`config.mk`:
```
export PLATFORM = asap7
export DESIGN_NAME = maindec_pipe
export DESIGN_NICKNAME = d
export VERILOG_FILES = /design/src/rtl/legv8_pkg.sv /design/src/rtl/maindec_comb.sv /design/src/rtl/maindec_pipe.sv
export SDC_FILE = /design/constraint.sdc
export NUM_CORES = 1
export LEC_CHECK = 0
export ABC_AREA = 1
export BUFFER_PORTS_ARGS = -buffer_cell BUFx2_ASAP7_75t_R
export CORE_ASPECT_RATIO = 0.6
export CORE_MARGIN = 2
export CORE_UTILIZATION = 50
export CORNER = TC
export CTS_BUF_LIST = BUFx4_ASAP7_75t_R BUFx8_ASAP7_75t_R
export DETAILED_ROUTE_END_ITERATION = 10
export PLACE_DENSITY = 0.77
export SLEW_MARGIN = 25
export SYNTH_ARGS = -nofsm -noshare
export SYNTH_HDL_FRONTEND = slang
export SYNTH_SLANG_ARGS = --single-unit
```
`constraint.sdc`:
```
# times in ps, capacitances in fF
create_clock -name clk -period 310 [get_ports clk]
set_clock_uncertainty 15 [all_clocks]
set_input_delay 77.5 -clock clk [delete_from_list [all_inputs] [get_ports clk]]
set_output_delay 77.5 -clock clk [all_outputs]
set_load 5 [all_outputs]
```
`src/rtl/legv8_pkg.sv`:
```
// Shared LEGv8 decode definitions: opcode patterns (with don't-care bits) and the
// control bundle carried from the ID stage to ID/EX.
package legv8_pkg;

  typedef struct packed {
    logic       Reg2Loc;
    logic       ALUSrc;
    logic       MemtoReg;
    logic       RegWrite;
    logic       MemRead;
    logic       MemWrite;
    logic       Branch;
    logic       BranchNZ;
    logic       Uncond;
    logic [1:0] ALUOp;
    logic       Illegal;
  } ctrl_t;

  localparam logic [10:0] OP_ADD   = 11'b10001011000;
  localparam logic [10:0] OP_SUB   = 11'b11001011000;
  localparam logic [10:0] OP_ADDS  = 11'b10101011000;
  localparam logic [10:0] OP_SUBS  = 11'b11101011000;
  localparam logic [10:0] OP_AND   = 11'b10001010000;
  localparam logic [10:0] OP_ORR   = 11'b10101010000;
  localparam logic [10:0] OP_LDUR  = 11'b11111000010;
  localparam logic [10:0] OP_STUR  = 11'b11111000000;
  localparam logic [10:0] OP_CBZ   = 11'b10110100???;
  localparam logic [10:0] OP_BCOND = 11'b01010100???;
  localparam logic [10:0] OP_CBNZ  = 11'b10110101???;
  localparam logic [10:0] OP_B     = 11'b000101?????;
  localparam logic [10:0] OP_ADDI  = 11'b1001000100?;
  localparam logic [10:0] OP_ADDIS = 11'b1011000100?;
  localparam logic [10:0] OP_SUBI  = 11'b1101000100?;
  localparam logic [10:0] OP_SUBIS = 11'b1111000100?;

  // Bit order: Reg2Loc ALUSrc MemtoReg RegWrite MemRead MemWrite Branch BranchNZ Uncond ALUOp[1:0] Illegal
  localparam ctrl_t CTRL_NOP  = ctrl_t'(12'b0000_0000_0000);
  localparam ctrl_t CTRL_RFMT = ctrl_t'(12'b0001_0000_0100);
  localparam ctrl_t CTRL_LDUR = ctrl_t'(12'b0111_1000_0000);
  localparam ctrl_t CTRL_STUR = ctrl_t'(12'b1100_0100_0000);
  localparam ctrl_t CTRL_CBZ  = ctrl_t'(12'b1000_0010_0010);
  localparam ctrl_t CTRL_CBNZ = ctrl_t'(12'b1000_0011_0010);
  localparam ctrl_t CTRL_B    = ctrl_t'(12'b0000_0010_1000);
  localparam ctrl_t CTRL_IFMT = ctrl_t'(12'b0101_0000_0110);
  localparam ctrl_t CTRL_ILL  = ctrl_t'(12'b0000_0000_0001);

endpackage

```
`src/rtl/maindec_comb.sv`:
```
// Combinational LEGv8 main decoder: 11-bit opcode to control bundle.
// Extended opcodes (B, CBNZ, AND, ORR) decode only when EXT_EN is set.
module maindec_comb
  import legv8_pkg::*;
#(
  parameter bit EXT_EN = 1'b1
) (
  input  logic [10:0] op,
  output ctrl_t       ctrl
);

  always_comb begin
    ctrl = CTRL_ILL;
    casez (op)
      OP_ADD, OP_SUB, OP_ADDS, OP_SUBS:     ctrl = CTRL_RFMT;
      OP_AND, OP_ORR:                       ctrl = EXT_EN ? CTRL_RFMT : CTRL_ILL;
      OP_LDUR:                              ctrl = CTRL_LDUR;
      OP_STUR:                              ctrl = CTRL_STUR;
      OP_CBZ, OP_BCOND:                     ctrl = CTRL_CBZ;
      OP_CBNZ:                              ctrl = EXT_EN ? CTRL_CBNZ : CTRL_ILL;
      OP_B:                                 ctrl = EXT_EN ? CTRL_B : CTRL_ILL;
      OP_ADDI, OP_ADDIS, OP_SUBI, OP_SUBIS: ctrl = CTRL_IFMT;
      default:                              ctrl = CTRL_ILL;
    endcase
  end

endmodule

```
`src/rtl/maindec_pipe.sv`:
```
// Registered, handshaked ID-stage main decoder. Decodes on accept, presents the
// bundle one cycle later; optional skid entry keeps in_ready off the out_ready path.
module maindec_pipe
  import legv8_pkg::*;
#(
  parameter bit EXT_EN  = 1'b1,
  parameter bit SKID_EN = 1'b1,
  parameter int CNT_W   = 16
) (
  input  logic             clk,
  input  logic             reset,
  input  logic             in_valid,
  output logic             in_ready,
  input  logic [10:0]      Op,
  input  logic             flush,
  output logic             out_valid,
  input  logic             out_ready,
  output logic             Reg2Loc,
  output logic             ALUSrc,
  output logic             MemtoReg,
  output logic             RegWrite,
  output logic             MemRead,
  output logic             MemWrite,
  output logic             Branch,
  output logic             BranchNZ,
  output logic             Uncond,
  output logic [1:0]       ALUOp,
  output logic             Illegal,
  output logic [CNT_W-1:0] illegal_cnt
);

  function automatic logic [CNT_W-1:0] sat_inc(input logic [CNT_W-1:0] v);
    return (v == {CNT_W{1'b1}}) ? v : v + CNT_W'(1);
  endfunction

  // Stage p0: decode at the input
  ctrl_t ctrl_p0;

  maindec_comb #(.EXT_EN(EXT_EN)) u_dec (
    .op   (Op),
    .ctrl (ctrl_p0)
  );

  // Stage p1: head register plus overflow (skid) register
  logic  vld_p1;
  logic  skid_vld_p1;
  ctrl_t ctrl_p1;
  ctrl_t skid_p1;
  ctrl_t ctrl_out;
  logic  accept;
  logic  load_main;

  assign in_ready  = SKID_EN ? ~skid_vld_p1 : (~vld_p1 | out_ready);
  assign accept    = in_valid & in_ready & ~flush;
  // Head is free to take a new entry when empty or leaving this edge.
  assign load_main = ~vld_p1 | out_ready;

  always_ff @(posedge clk or negedge reset) begin
    if (!reset) begin
      vld_p1      <= 1'b0;
      skid_vld_p1 <= 1'b0;
      illegal_cnt <= '0;
    end else begin
      if (flush) begin
        vld_p1      <= 1'b0;
        skid_vld_p1 <= 1'b0;
      end else begin
        vld_p1      <= load_main ? (skid_vld_p1 | accept) : 1'b1;
        skid_vld_p1 <= load_main ? 1'b0 : (skid_vld_p1 | accept);
      end
      if (accept && ctrl_p0.Illegal)
        illegal_cnt <= sat_inc(illegal_cnt);
    end
  end

  always_ff @(posedge clk) begin
    if (load_main)
      ctrl_p1 <= skid_vld_p1 ? skid_p1 : ctrl_p0;
    if (!load_main && accept)
      skid_p1 <= ctrl_p0;
  end

  // Masking by valid makes reset clear the visible controls without resetting data.
  assign ctrl_out  = vld_p1 ? ctrl_p1 : CTRL_NOP;
  assign out_valid = vld_p1;
  assign Reg2Loc   = ctrl_out.Reg2Loc;
  assign ALUSrc    = ctrl_out.ALUSrc;
  assign MemtoReg  = ctrl_out.MemtoReg;
  assign RegWrite  = ctrl_out.RegWrite;
  assign MemRead   = ctrl_out.MemRead;
  assign MemWrite  = ctrl_out.MemWrite;
  assign Branch    = ctrl_out.Branch;
  assign BranchNZ  = ctrl_out.BranchNZ;
  assign Uncond    = ctrl_out.Uncond;
  assign ALUOp     = ctrl_out.ALUOp;
  assign Illegal   = ctrl_out.Illegal;

endmodule

```
# ---- Word-level counts from Yosys, hierarchy flattened
# Index checks and enable logic that the tools add are counted.
dict set report classes {
  add_sub_neg 1
  n_eq_ne 17
  mux 7
  bitwise_logic 8
  reduce_logical 7
}
# op count
set op_table {}
lappend op_table {{$eq 11x11->1 const B} 8}
lappend op_table {{$pmux 12 s7} 1}
lappend op_table {{$eq 10x10->1 const B} 4}
lappend op_table {{$mux 12} 2}
lappend op_table {{$add 16x1->16 const B} 1}
lappend op_table {{$eq 16x16->1 const B} 1}
lappend op_table {{$eq 8x8->1 const B} 2}
lappend op_table {{$eq 8x7->1 const B} 1}
lappend op_table {{$eq 6x3->1 const B} 1}
lappend op_table {{$reduce_or 6->1} 1}
lappend op_table {{$mux 1} 4}
lappend op_table {{$not 1->1} 4}
lappend op_table {{$reduce_or 4->1} 1}
lappend op_table {{$and 1x1->1} 2}
lappend op_table {{$logic_and 1x1->1} 2}
lappend op_table {{$or 1x1->1} 2}
lappend op_table {{$reduce_and 2->1} 1}
lappend op_table {{$reduce_or 2->1} 1}
lappend op_table {{$logic_not 1->1} 1}
dict set report word_totals {
  register_bits 42
  inputBits 16
  out_inout_bits 30
}

# ---- Depth between registers and ports, before layout
# Gate-level depths: netlist (run 1).
dict set report logic_depth {
  ltp_word 6
  ltp_mapped 11
  mapped_depth_nobuf 9
}

# ---- Cells and area by module
# From an unflattened synthesis (run 1), not the netlist that was laid out.
dict set report hier_totals {
  cells_unflattened 303
  hier_area_um2 38.783
}
# module n_inst cells_per_inst area_each_um2
set by_module_without_submodules {}
lappend by_module_without_submodules {maindec_pipe 1 243 32.892}
lappend by_module_without_submodules {maindec_comb 1 60 5.890}

# ---- Least setup slack after synthesis (run 1)
# Ideal clock, no wire load.
dict set report synth_timing {
  path_type {input-to-reg}
  start {in Op[3]}
  end {reg illegal_cnt[1]}
  t_arrival_ps 274.5
  required_time_ps 267.9
  setup_slack_ps -6.6
  path_stages 10
  n_path_buf 2
  path_cell_list {BUFx6f -> NOR2x2 -> AND2x2 -> INVx1 -> NOR2x1 -> NOR3x2 -> NAND3x2 -> BUFx6f -> OAI21x1 -> OAI21x1}
}
dict set report synth_between {
  elab_chain_len 5
}
# item line
set synth_rtl {}
lappend synth_rtl {{start: declaration} maindec_pipe.sv:14} ;# input logic [10:0] Op,
lappend synth_rtl {{$eq 11x11->1, or another cell as far along} maindec_comb.sv:14} ;# casez (op)
lappend synth_rtl {{$reduce_or 6->1 (no source line), or another cell as far along} n/a}
lappend synth_rtl {{$pmux 12 s7 *} maindec_comb.sv:14}
lappend synth_rtl {{$logic_and 1x1->1 *} maindec_pipe.sv:71} ;# if (accept && ctrl_p0.Illegal)
lappend synth_rtl {{$reduce_and 2->1 (no source line) *} n/a}
lappend synth_rtl {{end signal: assignment} maindec_pipe.sv:72} ;# illegal_cnt <= sat_inc(illegal_cnt);
lappend synth_rtl {{end: declaration} maindec_pipe.sv:29} ;# output logic [CNT_W-1:0] illegal_cnt
# Every way passes the cells marked *; elsewhere a longest branch is shown, timed or not.
# A chain may end at the register's enable or synchronous reset.

# ---- Worst setup path after layout (run 1)
dict set report layout_timing {
  start {reg illegal_cnt[0]}
  end {out illegal_cnt[0]}
}
# No word-level cell between the ends.

==> summary.txt, run 1 <==
CTS
  – Hold Buf Count CTS: 0
  – Clock latency on the worst-skew pair: 58 ps
  – Clock sinks: 40
  – Clock root buffer: BUFx4
  – Reg clk slew, reported paths: 26 ps
  – H-tree Lvls: 2
  – TritonCTS Buffers: 5
  – Clock Tree Buf Depth: 2
  – Clock tree from TritonCTS: done

Global routing
  – Total GRT Usage: 0.05814
  – Largest net degree at the start of global routing: 19
  – First-pass GRT wire length: 1320 um
  – Remaining Overflow, GRT: 0
  – Number of global-route vias before repair: 2710

Logic synthesis
  – Syn_area_per_cell: 0.1316 um^2
  – Synth unique cells: 32
  – Number of synthesis warnings: 1
  – Register area share after synthesis: 0.3257
  – Yosys top cell area share: 0.1679
  – Synth Register Bits: 40
  – Area contributors post-synth: DFFASRHQNx1, DFFHQNx1, OAI21x1
  – Compound-Gate Fraction of Synth Area: 0.2296
  – Cells after Synth: 309
  – Main combinational cell family by area after synthesis: simple AND/OR/NAND/NOR gates
  – Post-synthesis xor/xnor area fraction: 0.04735
  – Adder-Cell Fraction of Synth Area: 0
  – Post-synth top area cell: DFFASRHQNx1
  – Simple-gate share of the synthesized area: 0.3113
  – Cell area after synthesis: 40.65 um^2

Final layout
  – Ratio of cells with drive above 1 in the final layout: 0.3649
  – Final net count: 437
  – Leading cell type in the layout, fill and taps excluded: BUFx3
  – Area growth syn-to-layout: 25.07%
  – Most frequent cells in the layout: BUFx3, NOR2x1, BUFx2
  – ANT cells: 0

Setup path
  – Delay of the slowest critical-path stage: 74 ps
  – Cell Chain, Critical Path: BUFx3, INVx1, BUFx2
  – Worst EP required: 218 ps
  – Critical path class: register to primary output
  – R2R setup slack: 9 ps
  – Crit-path max FO: 3
  – Worst setup EP type: primary output
  – Crit-path slowest cell: DFFASRHQNx1
  – Critical Path Start Type: register
  – CP startpoint: illegal_cnt[0]
  – Delay-heaviest family, CP: buffers and inverters
  – Worst Path Buf+Inv: 3
  – Arrival @ worst endpoint: 210 ps
  – FF-to-FF Start: illegal_cnt[0]

Power
  – NetSw: 149.1 uW
  – Pwr dens: 7866 nW/um^2
  – Total power: 399.9 uW
  – Clock share of power: 0.223
  – VDD IR-drop max: 2.499 mV
  – Gate power share: 0.340
  – P_int: 250.8 uW
  – Sw frac: 0.3729
  – Lkg Pwr: 0.04616 uW
  – Seq pwr share: 0.437

Detailed routing
  – DR WL M4: 80 um
  – DR iter-0 viols: 46
  – DR pass1 iterations: 3
  – Routed WL: 804 um
  – Drt wl/cell: 1.703 um
  – DR vias: 2956
  – DRT M2 WL: 341 um
  – Antenna viol nets, final: 0
  – Via density: 6.263
  – M3 wire len: 362 um
  – DRC viols: 0

Floorplan
  – Rows: 25
  – Initial core utilization: 0.5211
  – Core area: 78.00 um^2
  – Die Y: 10.98 um
  – Die width: 15.64 um
  – Io pins: 46
  – Die area: 171.8 um^2

Hold path
  – HP Class: input pin to asynchronous set/reset pin

Place
  – Placer congestion estimate: 0.5637
  – Input/output buffers: 45
  – DP Wirelength: 680.1 um
  – Dpl ws: -18.56 ps

Timing
  – F_max: 3.308 GHz
  – Final Hold Vio Count: 0
  – Final Worst Setup Slack: 7.740 ps
  – Minimum clock period: 302.3 ps
  – Setup-failing EPs final: 0
  – Slew of the pin with the lowest slew margin: 125.2 ps
  – Tcrit/Tclk final: 0.9750
  – Rel. slew slack: 0.6089
  – RSZ-0062 raised after global routing: no
  – Fin. max-slew vios: 0

Run status
  – Outcome: complete, no violations

Run
  – Max_cap viols: 0
-- synth_stat cells --
master / instances
NOR2x1: 46
OAI21x1: 43
INVx1: 35
NAND2x1: 28
AO21x1: 22
DFFHQNx1: 22
DFFASRHQNx1: 18
XOR2x2: 11
INVx2: 9
AOI21x1: 8
NAND3x1: 8
AND3x1: 6
NOR2x2: 6
AND2x2: 5
BUFx2: 5
NAND2x2: 4
NOR3x1: 4
OAI22x1: 4
AOI22x1: 3
BUFx6f: 3
NAND3x2: 3
AND4x1: 2
AO32x1: 2
NOR3x2: 2
OA21x2: 2
OR3x1: 2
BUFx12f: 1
BUFx3: 1
BUFx8: 1
INVx3: 1
TIEHIx1: 1
XNOR2x2: 1
-- path summary, 6_finish.rpt --
check,end,cells past startpoint
max,illegal_cnt[0],3
min reg2reg,ctrl_p1[0],1
min,illegal_cnt[14],1
min in group clk,ctrl_p1[5],3
max reg2reg,illegal_cnt[3],8
max in group asynchronous,out_valid,1
-- repair_timing --
item                       in CTS  in global routing
gates cloned                    0                  0
resized for setup               0                  1
setup buffers                   2                  0
setup endpoints to repair      12                  7
-- worst reg2reg max path: stages (launching register included) --
cell,delay [ps]
DFFASRHQNx1,74
NOR2x2,26
NAND3x2,16
BUFx3,26
NOR3x2,23
AND4x1,45
BUFx4f,31
OAI21x1,17
OAI21x1,10
-- stage by stage --
step / hold WS (ps) / utilization / setup TNS [ps] / area, um^2 / instances
final: 9.057 / 0.6518 / 0 / 50.84 / 472
after global routing: 8.975 / 0.6518 / 0 / 50.84 / 472
after CTS: 10.02 / 0.6514 / 0 / 50.81 / 472
after detailed placement: 37.53 / 0.6396 / -279.3 / 49.89 / 462
after global placement: 36.47 / 0.6396 / -217.5 / 49.89 / 462
after floorplan: 35.11 / - / -23.40 / 41.64 / 326
-- area by class of cell --
cell class                      instances  area, um^2
Clock buffer                            5      0.5103
Tap cell                               50       1.458
Fill cell                             406       27.16
Tie cell                               18      0.7873
Clock inverter                          3      0.2333
Inverter                               45       2.129
Sequential cell                        40       13.24
Multi-Input combinational cell        212       24.16
Timing Repair Buffer                   99       8.325
-- kinds of logic (layout without fill, tap and decap cells) --
logic type / after synthesis / after routing
xor+xnor: 12 / 12
other cells: 1 / 18
flops: 40 / 40
buf+inv: 56 / 152
simple gates: 116 / 116
compound gates: 84 / 84
-- sequential cells by signal, indices dropped and copies added (netlist names) --
name and flops:
out_valid 1, skid_p1 11, skid_vld_p1 1, ctrl_p1 11
illegal_cnt 16
-- metal layers --
| metal | track usage | share of wire | vias up |
|---|---|---|---|
| M5 | 0.01525 | 0.025 | 0 |
| M2 | 0.1427 | 0.42 | 1576 |
| M3 | 0.1052 | 0.45 | 159 |
| M7 | 0 | 0 | - |
| M6 | 0 | 0 | 0 |
| M1 | - | - | 1193 |
| M4 | 0.01959 | 0.10 | 28 |
-- power groups by stage --
| stage | registers (uW) | logic, uW | clock network [uW] |
|---|---|---|---|
| 2_1_floorplan | 182 | 95.7 | 0 |
| 6_report | 175 | 136 | 89.1 |
| 4_1_cts | 175 | 137 | 89.6 |
| 3_3_place_gp | 181 | 131 | 0 |
| 5_1_grt | 176 | 143 | 94.1 |
| 3_5_place_dp | 182 | 133 | 0 |
Note: power is estimated with default switching activity, not from simulation.
==> run 2: changes to the inputs <==
- CELL_PAD_IN_SITES_DETAIL_PLACEMENT: default -> 2
- CELL_PAD_IN_SITES_GLOBAL_PLACEMENT: default -> 2
- CORE_UTILIZATION: 50 -> 35
- PLACE_DENSITY: 0.77 -> 0.81
==> run 2 against run 1 <==
Utilization shrank 20 points. Design area is 0.11% lower. Clock power increased by 3.4%. Largest cell class unchanged.
==> summary.txt, run 2 (synthesis results as in run 1) <==
Setup path
  – FF-to-FF End: illegal_cnt[2]
  – Delay of the slowest critical-path stage: 73 ps (-2 ps)
  – Critical path class: register to primary output
  – FF-to-FF Start: illegal_cnt[0]
  – Worst setup EP type: primary output
  – Delay-heaviest family, CP: buffers and inverters
  – R2R depth: 8 (unchanged)
  – Worst EP required: 218 ps (about the same)
  – R2R setup slack: 13 ps (+4 ps)
  – Cell Chain, Critical Path: BUFx3, INVx1, BUFx2
  – Worst Path Buf+Inv: 3 (unchanged)
  – WP depth: 3 (unchanged)
  – Crit-path max FO: 3 (unchanged)
  – Arrival @ worst endpoint: 208 ps (-2 ps)
  – Critical Path Start Type: register
  – Crit-path slowest cell: DFFASRHQNx1

Final layout
  – Most frequent cells in the layout: NOR2x1, BUFx2, BUFx3
  – Ratio of cells with drive above 1 in the final layout: 0.3589 (-0.006077)
  – Fin area: 50.78 um^2 (-0.11%)
  – FF+latch area: 13.24 um^2 (unchanged)
  – Fill cell count: 752 (+85%)
  – Largest regs: illegal_cnt x16, ctrl_p1 x11, skid_p1 x11
  – Area of the multi-input gates: 24.16 um^2 (unchanged)
  – Area growth syn-to-layout: 24.93%
  – Largest Register: illegal_cnt
  – Final net count: 433 (-0.92%)
  – Max FFs per register: 16 (unchanged)
  – ANT cells: 0 (unchanged)
  – Post-layout util: 0.4535 (-0.1983)

Timing
  – Minimum clock period: 300.6 ps (-1.699 ps)
  – RSZ-0062 raised after global routing: no
  – Final Worst Setup Slack: 9.438 ps (+1.699 ps)
  – Tcrit/Tclk final: 0.9696 (-0.005480)
  – WHS: 9.016 ps (-0.04073 ps)
  – Setup-failing EPs final: 0 (unchanged)
  – Slew of the pin with the lowest slew margin: 97.98 ps (-27.17 ps)
  – F_max: 3.327 GHz (+0.57%)
  – Rel. slew slack: 0.6938 (+0.08492)
  – Final Hold Vio Count: 0 (unchanged)
  – Fin. max-slew vios: 0 (unchanged)

CTS
  – TritonCTS Buffers: 5 (unchanged)
  – Clock sinks: 40 (unchanged)
  – Clock tree from TritonCTS: done
  – Hold Buf Count CTS: 0 (unchanged)
  – Clock Tree Buf Depth: 2 (unchanged)
  – Clock root buffer: BUFx4
  – Clock latency on the worst-skew pair: 58 ps (about the same)
  – H-tree Lvls: 2 (unchanged)
  – Reg clk slew, reported paths: 25 ps (about the same)
  – Post-cts resize count: 0 (unchanged)

Power
  – P_int: 252.6 uW (+0.75%)
  – NetSw: 149.6 uW (+0.34%)
  – VDD IR-drop max: 2.200 mV (-12%)
  – Lkg Pwr: 0.04529 uW (-1.9%)
  – Clock share of power: 0.229 (+0.006)
  – Pwr dens: 7922 nW/um^2 (+0.71%)
  – Sw frac: 0.3719 (-0.0009421)
  – Gate power share: 0.335 (-0.005)
  – Total power: 402.3 uW (+0.60%)
  – Seq pwr share: 0.436 (about the same)

Place
  – Placer congestion estimate: 0.5346 (-5.2%)
  – DP Wirelength: 819.5 um (+20%)
  – Cell Area, Placed: 49.83 um^2 (-0.12%)
  – Input/output buffers: 45 (unchanged)
  – Dpl ws: -21.27 ps (-2.710 ps)

Floorplan
  – Io pins: 46 (unchanged)
  – Die width: 17.91 um (+15%)
  – Die Y: 12.35 um (+12%)
  – Core area: 112.0 um^2 (+44%)
  – Rows: 30 (+20%)
  – Die area: 221.2 um^2 (+29%)
  – Initial core utilization: 0.3630 (-0.1581)

Global routing
  – Remaining Overflow, GRT: 0 (unchanged)
  – Total GRT Usage: 0.05441 (-0.003733)
  – Number of global-route vias before repair: 2974 (+9.7%)
  – Largest net degree at the start of global routing: 19 (unchanged)
  – First-pass GRT wire length: 1536 um (+16%)

Detailed routing
  – Antenna viol nets, final: 0 (unchanged)
  – DR vias: 3014 (+2.0%)
  – DRC viols: 0 (unchanged)
  – Via density: 6.305 (+0.68%)
  – Drt wl/cell: 2.008 um (+18%)
  – Routed WL: 960 um (+19%)
  – DR iter-0 viols: 52 (+13%)
  – DR pass1 iterations: 4 (+1)

Run status
  – Outcome: complete, no violations

Hold path
  – HP Class: input pin to asynchronous set/reset pin

Run
  – Max_cap viols: 0 (unchanged)
run 2: cell count changes in the layout (fill, tap and decap cells not counted), sizes merged:
cell | previous run | this run
INV | 48 | 47
BUF | 104 | 101
run 2: final cells by class:
type | instances | share of cell area
inverters | 45 | 0.04192
clock buffers | 6 | 0.01206
flip-flops and latches | 40 | 0.2607
tie cells | 18 | 0.01550
multi-input cells | 212 | 0.4757
clock inverters | 2 | 0.003158
well taps | 60 | 0.03445
repair buffers | 95 | 0.1565
run 2: per-layer routing:
metal  routed length, um  GRT usage
M2                   453     0.1321
M6                     0          0
M7                     0          0
M4                    64    0.01950
M3                   414    0.09800
M5                    28    0.01550
run 2: timing repair:
item	CTS	global route
pin swaps	0	2
setup buffers	2	0
endpoints found under the setup margin	12	2
run 2: how the worst max path moves through the flow:
stage | start | to | slack, ps
final | illegal_cnt[0] | illegal_cnt[0] | 9
after detailed placement | Op[10] | illegal_cnt[3] | -21
after global placement | Op[10] | illegal_cnt[3] | -18
after global routing | illegal_cnt[0] | illegal_cnt[1] | 0.6
after floorplan | illegal_cnt[0] | illegal_cnt[15] | -3
after CTS | illegal_cnt[0] | illegal_cnt[0] | 6
run 2: worst reg2reg max path: cells and delay by family (launching register included):
family / cells / stage delay (ps)
DFF: 1 / 73
buffers and inverters: 2 / 58
AOI/OAI and AO/OA: 2 / 27
and+or+nand+nor: 4 / 105
run 2: through the flow:
step           setup TNS [ps]  cells
6_report                    0    478
5_1_grt                     0    478
4_1_cts                     0    478
3_5_place_dp           -319.8    468
3_3_place_gp           -268.3    468
2_1_floorplan          -23.40    326
run 2: power groups by stage:
| stage | Combinational (uW) | Clock [uW] | Sequential, uW |
|---|---|---|---|
| floorplan | 95.7 | 0 | 182 |
| global placement | 129 | 0 | 182 |
| detailed placement | 132 | 0 | 183 |
| CTS | 137 | 93.0 | 176 |
| global route | 142 | 97.8 | 177 |
| finish | 135 | 92.1 | 175 |
